[src/rtl/seq_add_mult.sv]
// seq_add_mult: single-request add / multiply unit with valid/ready handshakes.
//   Add completes in one cycle. Multiply runs a shift-add loop with one
//   iteration per cycle for exactly WIDTH cycles, whatever the operand values.
//
// Ports
//   clk        : clock, all state updates on the rising edge
//   rst        : synchronous active-high reset
//   in_valid   : request valid
//   in_ready   : request accepted this cycle (high only in IDLE, low in reset)
//   op         : 0 = add, 1 = multiply
//   a, b       : unsigned operands, WIDTH bits
//   out_valid  : result valid (DONE only)
//   out_ready  : consumer takes the result
//   result     : unsigned result, 2*WIDTH bits, forced to 0 when out_valid is low
//   busy       : state is not IDLE
//
// state | meaning
// IDLE  | waiting for a request, in_ready high
// MUL   | shift-add iterations in progress
// DONE  | result presented, waiting for out_ready
module seq_add_mult #(
    parameter int WIDTH = 3
) (
    input  logic               clk,
    input  logic               rst,
    input  logic               in_valid,
    output logic               in_ready,
    input  logic               op,
    input  logic [WIDTH-1:0]   a,
    input  logic [WIDTH-1:0]   b,
    output logic               out_valid,
    input  logic               out_ready,
    output logic [2*WIDTH-1:0] result,
    output logic               busy
);

    localparam int CW = $clog2(WIDTH + 1);
    localparam logic [CW-1:0] LAST_ITER = CW'(WIDTH - 1);

    typedef enum logic [1:0] {
        IDLE = 2'd0,
        MUL  = 2'd1,
        DONE = 2'd2
    } state_t;

    state_t               state_q, state_d;
    logic [2*WIDTH-1:0]   mcand_q, mcand_d;
    logic [WIDTH-1:0]     mplier_q, mplier_d;
    logic [2*WIDTH-1:0]   acc_q, acc_d;
    logic [CW-1:0]        cnt_q, cnt_d;

    // Outputs are gated by rst so the block looks idle-but-unavailable while
    // reset is held, independent of whatever state precedes the first edge.
    assign in_ready  = (state_q == IDLE) && !rst;
    assign out_valid = (state_q == DONE) && !rst;
    assign busy      = (state_q != IDLE) && !rst;
    assign result    = out_valid ? acc_q : '0;

    always_comb begin
        state_d  = state_q;
        mcand_d  = mcand_q;
        mplier_d = mplier_q;
        acc_d    = acc_q;
        cnt_d    = cnt_q;
        case (state_q)
            IDLE: begin
                if (in_valid && in_ready) begin
                    // The chosen next state records op for the whole operation.
                    mcand_d  = {{WIDTH{1'b0}}, a};
                    mplier_d = b;
                    cnt_d    = '0;
                    if (op) begin
                        acc_d   = '0;
                        state_d = MUL;
                    end else begin
                        acc_d   = {{WIDTH{1'b0}}, a} + {{WIDTH{1'b0}}, b};
                        state_d = DONE;
                    end
                end
            end
            MUL: begin
                if (mplier_q[0]) begin
                    acc_d = acc_q + mcand_q;
                end
                mcand_d  = mcand_q << 1;
                mplier_d = mplier_q >> 1;
                cnt_d    = cnt_q + CW'(1);
                // No early exit on a zero multiplier: latency is always WIDTH.
                if (cnt_q == LAST_ITER) begin
                    state_d = DONE;
                end
            end
            DONE: begin
                if (out_ready) begin
                    state_d = IDLE;
                end
            end
            default: begin
                state_d = IDLE;
            end
        endcase
    end

    always_ff @(posedge clk) begin
        if (rst) begin
            state_q  <= IDLE;
            mcand_q  <= '0;
            mplier_q <= '0;
            acc_q    <= '0;
            cnt_q    <= '0;
        end else begin
            state_q  <= state_d;
            mcand_q  <= mcand_d;
            mplier_q <= mplier_d;
            acc_q    <= acc_d;
            cnt_q    <= cnt_d;
        end
    end

endmodule

[config.mk]
export PLATFORM = asap7
export DESIGN_NAME = seq_add_mult
export DESIGN_NICKNAME = d
export VERILOG_FILES = /design/src/rtl/seq_add_mult.sv
export SDC_FILE = /design/constraint.sdc
export NUM_CORES = 1
export LEC_CHECK = 0
export BUFFER_PORTS_ARGS = -buffer_cell BUFx2_ASAP7_75t_R
export CORE_UTILIZATION = 58
export CORNER = WC
export CTS_CLUSTER_DIAMETER = 25
export CTS_CLUSTER_SIZE = 25
export DETAILED_ROUTE_END_ITERATION = 7
export GPL_TIMING_DRIVEN = 1
export HOLD_SLACK_MARGIN = 3.0
export PLACE_DENSITY = 0.81
export SLEW_MARGIN = 5
export SYNTH_ARGS = -nofsm -noshare
export SYNTH_HDL_FRONTEND = slang
export SYNTH_SLANG_ARGS = --single-unit
[constraint.sdc]
# times in ps, capacitances in fF
create_clock -name clk -period 480 [get_ports clk]
set_input_delay 96 -clock clk [delete_from_list [all_inputs] [get_ports clk]]
set_output_delay 96 -clock clk [all_outputs]
set_load 1 [all_outputs]
After elaboration in Yosys (flattened, before gate mapping)
Index checks and enable logic that the tools add are counted.
W data, S select, Z words.

operators by class
  reduce and logical (&&, ||, !) cells = 11
  mux-type cells = 16
  add/sub/neg operators = 3
  eq/ne operators = 7

operators by type and width
  cell                   number
  $mux W6                4
  $pmux W6 S2            2
  $mux W2                5
  $add A6 B6 Y6          1
  $ne A2 B2 Y1 const B   3
  $pmux W2 S3            1
  $pmux W3 S2            1
  $reduce_and A3 Y1      2
  $add A3 B3 Y4          1
  $eq A2 B2 Y1 const B   2
  $logic_and A1 B1 Y1    4
  $mux W4                1
  $pmux W2 S2            1
  $reduce_bool A2 Y1     2
  $mux W3                1
  $add A2 B1 Y2 const B  1
  $eq A2 B1 Y1 const B   1
  $logic_not A2 Y1       1
  $ne A2 B1 Y1 const B   1
  $reduce_and A2 Y1      1
  $logic_not A1 Y1       1

storage, ports and cells
  logic and storage cells = 42
  flip-flop bits (word level) = 19
  output and inout bits = 9

Depth between registers and ports, before layout
Gate-level depths: netlist of the first run.

  word-level depth = 5
  depth in mapped cells = 8
  depth with buffers taken out = 7

Least setup slack after synthesis of the first run
No wires, ideal clock.

  path kind = register to register
  from = register acc_q[0]
  to = register acc_q[2]
  path slack = 92.1 ps
  data arrival time = 358.1 ps
  buffers on the path = 0
  cell stages (with the launch flop) = 7
  cell sequence = DFFHQNx1 > NOR2x1 > FAx1 > XNOR2x2 > XNOR2x2 > OA211x2 > AOI211x1

on the way
  longest elaborated chain between the ends = 3

ends and longest elaborated chain
  item                    RTL line  text
  from (decl)             49        logic [2*WIDTH-1:0] acc_q, acc_d;
  from (signal assigned)  109       acc_q <= '0;
  from (signal assigned)  115       acc_q <= acc_d;
  $add A6 B6 Y6           83        acc_d = acc_q + mcand_q;
  $mux W6                 82        if (mplier_q[0]) begin
  $pmux W6 S2             65        case (state_q)

Every way passes these cells. The select of a mux whose other input is x is not followed.
A chain may end at the register's enable or synchronous reset.

Final worst setup path of the first run
  from = register state_q[1]
  to = output port in_ready

on the way
  longest elaborated chain between the ends = 2

ends and longest elaborated chain
  item                    RTL line  text
  from (decl)             46        state_t state_q, state_d;
  from (signal assigned)  112       state_q <= state_d;
  $logic_not A2 Y1        54        assign in_ready = (state_q == IDLE) && !rst;
  $logic_and A1 B1 Y1     54
  to (decl)               27        output logic in_ready,

Every way passes these cells.

==> impl_metrics.py, run 1 <==
metrics = {
    "timing": {
        "rsz0062_at_grt": "false",
        "skew_ps": 6.09,
        "maxSlewHeadroom_pct": 61.4,
        "drv_slew": 0,
        "max_slew.worst_pin.slew_ps": 123,
        "finalSetupViolCount": 0,
        "post-route-period-util_pct": 93.8,
        "hold_violations": 0,
        "fin_crit_ps": 450,
        "fmax_ghz": 2.22,
        "finalSetupTns_ps": 0,
    },
    "worst_hold_path": {
        "hold_class": "in2reg",
        "worstHoldStart": "rst",
        "min_path_cells": 2,
        "whs_endpoint": "cnt_q[1]",
    },
    "global_route": {
        "globalRouteTotalUtil_pct": 7.26,
        "first_global_vias": 1283,
        "grt_first_pass_wirelength_um": 559,
        "grt_remaining_overflow": 0,
        "grt_max_degree": 16,
    },
    "power": {
        "p_leak_nw": 242,
        "p_seq_share_pct": 49.9,
        "total_power_w": 0.0000901,
        "share_comb_of_total_power_pct": 30.3,
        "switching_share_pct": 32.2,
        "powerDensity_mw_per_mm2": 4160,
        "clkPwrFrac_pct": 19.8,
        "p_sw_w": 0.0000290,
        "max-vdd-ir-drop_mv": 2.87,
        "p_int_w": 0.0000609,
    },
    "critical_path": {
        "crit_fanout": 10,
        "timing.rr.end": "acc_q[2]",
        "reg2reg_slack_ps": 64,
        "crit_required_ps": 384,
        "rr_startpoint": "acc_q[0]",
        "rr_worst_depth": 6,
        "critical_path_class": "reg2out",
        "startpoint": "state_q[1]",
        "crit_arrival_ps": 354,
        "cp-start-kind": "register",
        "end_kind": "output pin",
    },
    "logic_synthesis": {
        "synth_area_per_cell_sq_um": 0.126,
        "synthCells": 157,
        "yosysWarnings": 1,
        "yosys.cell_types.count": 33,
        "synth.yosys.seq_area_share_pct": 28.1,
        "synth_seq_cells": 19,
        "synth_area_sq_um": 19.7,
        "synth_fp_nets": 171,
    },
    "floorplanning": {
        "die_h_um": 7.83,
        "die_x_um": 7.83,
        "initial_core_util_pct": 60.3,
        "io_pins": 20,
        "core.rowCount": 21,
        "die_area_sq_um": 61.4,
        "core_sq_um": 32.8,
    },
    "placement": {
        "gp_congestion": 0.488,
        "numPortBuffers": 19,
        "dpl.hpwl_um": 260,
    },
    "clock_tree": {
        "cts_tree": "done",
        "numClockSinks": 19,
        "cts_buffer_depth": 2,
        "postCtsSetupBuffers": 0,
        "hold_buffers": 0,
        "clock-root-buffer": "BUFx2",
        "cts_buffers": 3,
        "htreeDepth": 1,
        "clk_pin_slew_ps": 49,
        "cts_resized": 0,
        "insertion_delay_ps": 69,
    },
    "drt": {
        "wl_um": 334,
        "ant_nets": 0,
        "drc": 0,
        "drtIter0Drc": 39,
        "routed-via-count": 1364,
        "wl_per_cell_um": 1.58,
        "firstDrtPassIters": 2,
        "vias_per_cell": 6.46,
    },
    "cells_and_area": {
        "layout_common_cells": "BUFx2, DFFHQNx1, INVx1",
        "finalNetCount": 184,
        "area_delta_synth_final_pct": 9.75,
        "diodes": 0,
        "layout_commonest_cell": "BUFx2",
        "drive_gt1_share_pct": 37.3,
    },
    "outcome": {
        "outcome": "finished, final reports clean",
    },
    "job": {
        "maxCapViolations": 0,
    },
}
-- per-layer routing --
metal / vias up / GRT usage (%) / wire length (um)
M1: 558 / - / -
M2: 734 / 15.3 / 129
M3: 59 / 15.2 / 168
M4: 13 / 2.29 / 25
M5: 0 / 2.52 / 10
M6: 0 / 0 / 0
M7: - / 0 / 0
-- synth_stat cells --
library cell   n  area share [%]
DFFHQNx1      19              28
BUFx2         13             4.8
INVx1         13             2.9
NOR2x1        12             5.3
AO21x1        11             4.9
NAND2x1       10             4.4
OR3x1         10             4.4
OA211x2        9             5.3
AND2x2         7             3.1
AOI211x1       6             5.3
AND3x1         4             1.8
AND4x1         4             2.1
OA21x2         4             2.1
XNOR2x2        4             3.2
AO221x1        3             2.2
FAx1           3             3.1
OAI22x1        3             2.2
AOI21x1        2             1.2
BUFx6f         2             1.5
MAJx2          2             1.3
OR2x2          2            0.89
OR4x1          2             1.0
XOR2x2         2             1.6
AO32x1         1            0.59
BUFx4f         1            0.59
INVx2          1            0.30
NAND2x2        1            0.74
NAND3x1        1            0.81
NOR3x1         1            0.81
OA221x2        1             1.2
OA22x2         1            0.74
OAI21x1        1            0.59
XNOR2x1        1            0.89
-- power by group through the flow --
stage / logic (W) / registers (W) / clock network [W]
floorplan: 0.0000258 / 0.0000450 / 0
global placement: 0.0000270 / 0.0000465 / 0
detailed placement: 0.0000272 / 0.0000466 / 0
CTS: 0.0000273 / 0.0000450 / 0.0000181
global route: 0.0000286 / 0.0000453 / 0.0000191
finish: 0.0000273 / 0.0000450 / 0.0000178
-- logic make-up after synthesis --
| family | count (synthesis) | share of synthesized area, % |
|---|---|---|
| flip-flops | 19 | 28.1 |
| AO/OA/AOI/OAI | 42 | 26.3 |
| AND/OR/NAND/NOR | 54 | 25.4 |
| XOR/XNOR | 7 | 5.76 |
| buffers and inverters | 30 | 10.0 |
| adder cells (fa/ha/maj) | 5 | 4.43 |
-- final cells by class --
type | instances | area [sq um]
Fill cell | 168 | 11.1
Clock buffer | 4 | 0.292
Tap cell | 42 | 1.22
Multi-Input combinational cell | 108 | 12.2
Sequential cell | 19 | 5.54
Timing Repair Buffer | 24 | 1.75
Inverter | 14 | 0.627
-- critical path: stages (launching register included) --
cell and delay, ps:
DFFHQNx1 135, BUFx2 75, AND3x1 46, BUFx2 29
-- sequential cells by signal, indices dropped and copies added (netlist names) --
name,count
acc_q,6
mcand_q,6
mplier_q,3
cnt_q,2
state_q,2
-- metrics by stage --
step | cells | util [%] | worst slack [ps] | hold slack (ps) | area (sq um)
2_1_floorplan | 157 | - | 92.1 | 81.0 | 19.7
3_3_place_gp | 207 | 65.2 | 71.8 | 83.8 | 21.4
3_5_place_dp | 207 | 65.2 | 65.8 | 87.2 | 21.4
4_1_cts | 211 | 66.1 | 15.8 | 42.7 | 21.7
5_1_grt | 211 | 66.1 | 10.4 | 40.3 | 21.7
6_report | 211 | 66.1 | 29.6 | 44.1 | 21.7
-- worst max-delay path by stage --
| stage | to | slack (ps) | cells after the start |
|---|---|---|---|
| 6_report | in_ready | 30 | 3 |
| 5_1_grt | in_ready | 10 | 3 |
| 4_1_cts | result[4] | 16 | 4 |
| 3_5_place_dp | acc_q[2] | 66 | 7 |
| 3_3_place_gp | acc_q[2] | 72 | 7 |
| 2_1_floorplan | acc_q[2] | 92 | 6 |
No activity file was read; power rests on OpenSTA's default activity.
==> inputs of run 2 (changes only) <==
Settings changed: CELL_PAD_IN_SITES_DETAIL_PLACEMENT set to 0, CELL_PAD_IN_SITES_GLOBAL_PLACEMENT set to 2, CORE_UTILIZATION 58 to 37, PLACE_DENSITY 0.81 to 0.8.
==> impl_metrics.py, run 2 (synthesis results as in run 1) <==
metrics = {
    "global_route": {
        "grt_max_degree": 16,
        "grt_remaining_overflow": 0,
        "grt_first_pass_wirelength_um": 636,
        "globalRouteTotalUtil_pct": 5.68,
        "first_global_vias": 1355,
    },
    "drt": {
        "drt-m2-wl_um": 151,
        "drc": 0,
        "wl_per_cell_um": 1.70,
        "wl_um": 376,
        "drtIter0Drc": 41,
        "firstDrtPassIters": 4,
        "routed-via-count": 1414,
        "top_layer": "M5",
        "vias_per_cell": 6.40,
        "wl_m4_um": 27,
        "ant_nets": 0,
        "wl_m3_um": 186,
    },
    "floorplanning": {
        "die_x_um": 9.30,
        "io_pins": 20,
        "die_area_sq_um": 86.6,
        "die_h_um": 9.30,
        "initial_core_util_pct": 38.9,
        "core.rowCount": 26,
        "core_sq_um": 50.8,
    },
    "critical_path": {
        "cp_top_family": "flip-flops",
        "crit_required_ps": 384,
        "cp.buffers_inverters": 3,
        "cp-start-kind": "register",
        "reg2reg_slack_ps": 60,
        "worstPathCellList": "BUFx6f -> INVx1 -> OA21x2 -> BUFx2",
        "slowest_stage": "DFFHQNx1",
        "critical_path_class": "reg2out",
        "slowest_delay_ps": 127,
        "end_kind": "output pin",
        "crit_arrival_ps": 348,
        "crit_fanout": 12,
    },
    "clock_tree": {
        "numClockSinks": 19,
        "insertion_delay_ps": 70,
        "cts_buffer_depth": 2,
        "clock-root-buffer": "BUFx2",
        "cts_tree": "done",
        "cts_buffers": 3,
        "cts_resized": 0,
        "clk_pin_slew_ps": 51,
        "hold_buffers": 0,
        "htreeDepth": 1,
        "postCtsSetupBuffers": 0,
    },
    "placement": {
        "gp_congestion": 0.494,
        "dpl.hpwl_um": 287,
        "dp_slack_ps": 64.8,
        "numPortBuffers": 19,
    },
    "timing": {
        "fin_crit_ps": 444,
        "finalSetupViolCount": 0,
        "rsz0062_at_grt": "false",
        "maxSlewHeadroom_pct": 67.5,
        "layout_setup_ws_ps": 36.0,
        "drv_slew": 0,
        "max_slew.worst_pin.slew_ps": 104,
        "finalSetupTns_ps": 0,
        "post-route-period-util_pct": 92.5,
        "fmax_ghz": 2.25,
        "skew_ps": 6.64,
        "hold_violations": 0,
    },
    "cells_and_area": {
        "area_delta_synth_final_pct": 11.6,
        "finalNetCount": 184,
        "layout_commonest_cell": "BUFx2",
        "top_regs": "acc_q (6), mcand_q (6), mplier_q (3)",
        "layout_common_cells": "BUFx2, DFFHQNx1, INVx1",
        "diodes": 0,
        "drive_gt1_share_pct": 37.3,
        "fill_cells": 296,
    },
    "power": {
        "p_leak_nw": 244,
        "max-vdd-ir-drop_mv": 0.838,
        "powerDensity_mw_per_mm2": 4150,
    },
    "worst_hold_path": {
        "hold_class": "in2reg",
    },
    "job": {
        "maxCapViolations": 0,
    },
    "outcome": {
        "outcome": "finished, final reports clean",
    },
}
## run 2: per-stage QoR
stage | total power (W) | cells | cell area [sq um] | util (%) | hold WS (ps)
floorplan | 0.0000708 | 157 | 19.7 | - | 81.0
global placement | 0.0000744 | 217 | 21.7 | 42.8 | 84.4
detailed placement | 0.0000745 | 217 | 21.7 | 42.8 | 85.4
CTS | 0.0000915 | 221 | 22.0 | 43.3 | 43.4
global route | 0.0000943 | 221 | 22.0 | 43.4 | 43.1
finish | 0.0000914 | 221 | 22.0 | 43.4 | 44.4
## run 2: per-layer routing
layer,up-vias,global-route usage [%]
M1,557,-
M2,783,12.6
M3,61,11.5
M4,13,1.78
M5,0,1.57
M6,0,0
M7,-,0
## run 2: final timing paths
check,from,end,cells past startpoint
max,state_q[1],busy,4
min,rst,cnt_q[1],2
max reg2reg,acc_q[0],acc_q[2],6
min reg2reg,mplier_q[1],mplier_q[1],1
## run 2: layout make-up
class                      instances  area (sq um)  share of cell area (%)
clock buffer                       4         0.292                    1.32
inverter                          14         0.627                    2.85
multi-input combinational        108          12.2                    55.5
sequential                        19          5.54                    25.1
tap                               52          1.52                    6.88
timing repair buffer              24          1.82                    8.27
## run 2: power by group
| part | switching, W | leakage [nW] | internal (W) | total [W] |
|---|---|---|---|---|
| clock | 0.0000118 | 3.77 | 0.00000662 | 0.0000184 |
| combinational | 0.0000142 | 190 | 0.0000137 | 0.0000280 |
| sequential | 0.00000400 | 50.5 | 0.0000409 | 0.0000449 |
==> inputs of run 3 (changes only) <==
Settings changed: SETUP_SLACK_MARGIN set to 40.0.
==> impl_metrics.py, run 3 (synthesis results as in run 1) <==
metrics = {
    "worst_hold_path": {
        "hold_class": "in2reg",
    },
    "critical_path": {
        "end_kind": "register",
        "worstPathCellList": "NOR2x1 -> FAx1 -> XNOR2x2 -> XNOR2x2 -> OA211x2 -> AOI211x1",
        "cp-start-kind": "register",
        "slowest_delay_ps": 121,
        "crit_path_frequent_cell": "XNOR2x2",
        "critical_path_class": "reg2reg",
        "crit_arrival_ps": 473,
        "slowest_stage": "DFFHQNx1",
        "crit_fanout": 6,
        "crit_required_ps": 533,
    },
    "placement": {
        "dp_slack_ps": 64.8,
        "gp_congestion": 0.494,
        "dpl.hpwl_um": 287,
        "placedCellCount": 217,
        "numPortBuffers": 19,
    },
    "floorplanning": {
        "io_pins": 20,
        "core.rowCount": 26,
        "die_x_um": 9.30,
        "initial_core_util_pct": 38.9,
        "die_h_um": 9.30,
        "core_sq_um": 50.8,
        "die_area_sq_um": 86.6,
    },
    "cells_and_area": {
        "drive_gt1_share_pct": 38.0,
        "top_regs": "acc_q (6), mcand_q (6), mplier_q (3)",
        "layout_common_cells": "BUFx2, DFFHQNx1, INVx1",
        "fin_cells": 223,
        "finalNetCount": 186,
        "area_delta_synth_final_pct": 12.4,
        "diodes": 0,
        "layout_commonest_cell": "BUFx2",
    },
    "drt": {
        "ant_nets": 0,
        "routed-via-count": 1410,
        "vias_per_cell": 6.32,
        "drtIter0Drc": 37,
        "drc": 0,
        "firstDrtPassIters": 4,
        "wl_per_cell_um": 1.69,
        "wl_um": 377,
    },
    "outcome": {
        "outcome": "finished, final reports clean",
    },
    "power": {
        "p_leak_nw": 248,
        "max-vdd-ir-drop_mv": 0.864,
        "powerDensity_mw_per_mm2": 4140,
    },
    "clock_tree": {
        "hold_buffers": 0,
        "cts_buffer_depth": 2,
        "clk_pin_slew_ps": 55,
        "htreeDepth": 1,
        "insertion_delay_ps": 69,
        "cts_buffers": 3,
        "numClockSinks": 19,
        "clock-root-buffer": "BUFx2",
        "cts_tree": "done",
    },
    "global_route": {
        "first_global_vias": 1366,
        "grt_remaining_overflow": 0,
        "globalRouteTotalUtil_pct": 5.68,
        "grt_max_degree": 16,
        "grt_first_pass_wirelength_um": 636,
    },
    "timing": {
        "max_slew.worst_pin.slew_ps": 104,
        "drv_slew": 0,
        "post-route-period-util_pct": 87.7,
        "finalSetupViolCount": 0,
        "whs_ps": 44.5,
        "skew_ps": 6.60,
        "layout_setup_ws_ps": 59.1,
        "fin_crit_ps": 421,
        "maxSlewHeadroom_pct": 67.4,
        "hold_violations": 0,
        "rsz0062_at_grt": "false",
        "fmax_ghz": 2.38,
        "finalSetupTns_ps": 0,
    },
    "job": {
        "maxCapViolations": 0,
    },
}
## run 3: changes by cell type in the layout (fill, tap and decap cells not counted), sizes merged
cell  previous run  this run
BUF             28        30
## run 3: what timing repair did
item	CTS	global route
resized for setup	2	0
endpoints found under the setup margin	8	0
setup buffers	2	0
## run 3: layer usage
layer,track usage (%),routed length (um),vias up,part of all wire (%)
M1,-,-,561,-
M2,12.6,156,785,41
M3,11.5,184,49,49
M4,1.83,26,15,6.9
M5,1.57,10,0,2.7
M6,0,0,0,0
M7,0,0,-,0
## run 3: stage by stage
stage	cell area, sq um	utilization (%)	total power, W
global placement	21.7	42.8	0.0000744
floorplan	19.7	-	0.0000708
CTS	22.2	43.7	0.0000920
finish	22.2	43.7	0.0000918
detailed placement	21.7	42.8	0.0000745
global route	22.2	43.7	0.0000948
## run 3: path summary, 6_finish.rpt
| path | start | to | slack (ps) | depth (start not counted) |
|---|---|---|---|---|
| min | rst | cnt_q[1] | 45 | 2 |
| max | acc_q[0] | acc_q[2] | 59 | 6 |
| max reg2reg | acc_q[0] | acc_q[2] | 59 | 6 |
| min reg2reg | mplier_q[1] | mplier_q[1] | 84 | 1 |
## run 3: final cells by class
type                            instances  area (sq um)
Inverter                               14         0.642
Clock buffer                            4         0.292
Sequential cell                        19          5.54
Fill cell                             298          28.6
Timing Repair Buffer                   26          1.97
Multi-Input combinational cell        108          12.2
Tap cell                               52          1.52
## run 3: critical path, delay by kind of cell, from the launching register on
family	cells	cell delay, ps
AO/OA/AOI/OAI	2	71
AND/OR/NAND/NOR	1	44
flip-flops	1	121
XOR/XNOR	2	109
adder cells (fa/ha/maj)	1	58
## run 3: where the power goes
| group | switching (W) | internal (W) | leakage [nW] | total (W) |
|---|---|---|---|---|
| Combinational | 0.0000145 | 0.0000140 | 193 | 0.0000287 |
| Sequential | 0.00000374 | 0.0000409 | 50.5 | 0.0000447 |
| Clock | 0.0000118 | 0.00000662 | 3.77 | 0.0000184 |
| Total | 0.0000301 | 0.0000615 | 248 | 0.0000918 |
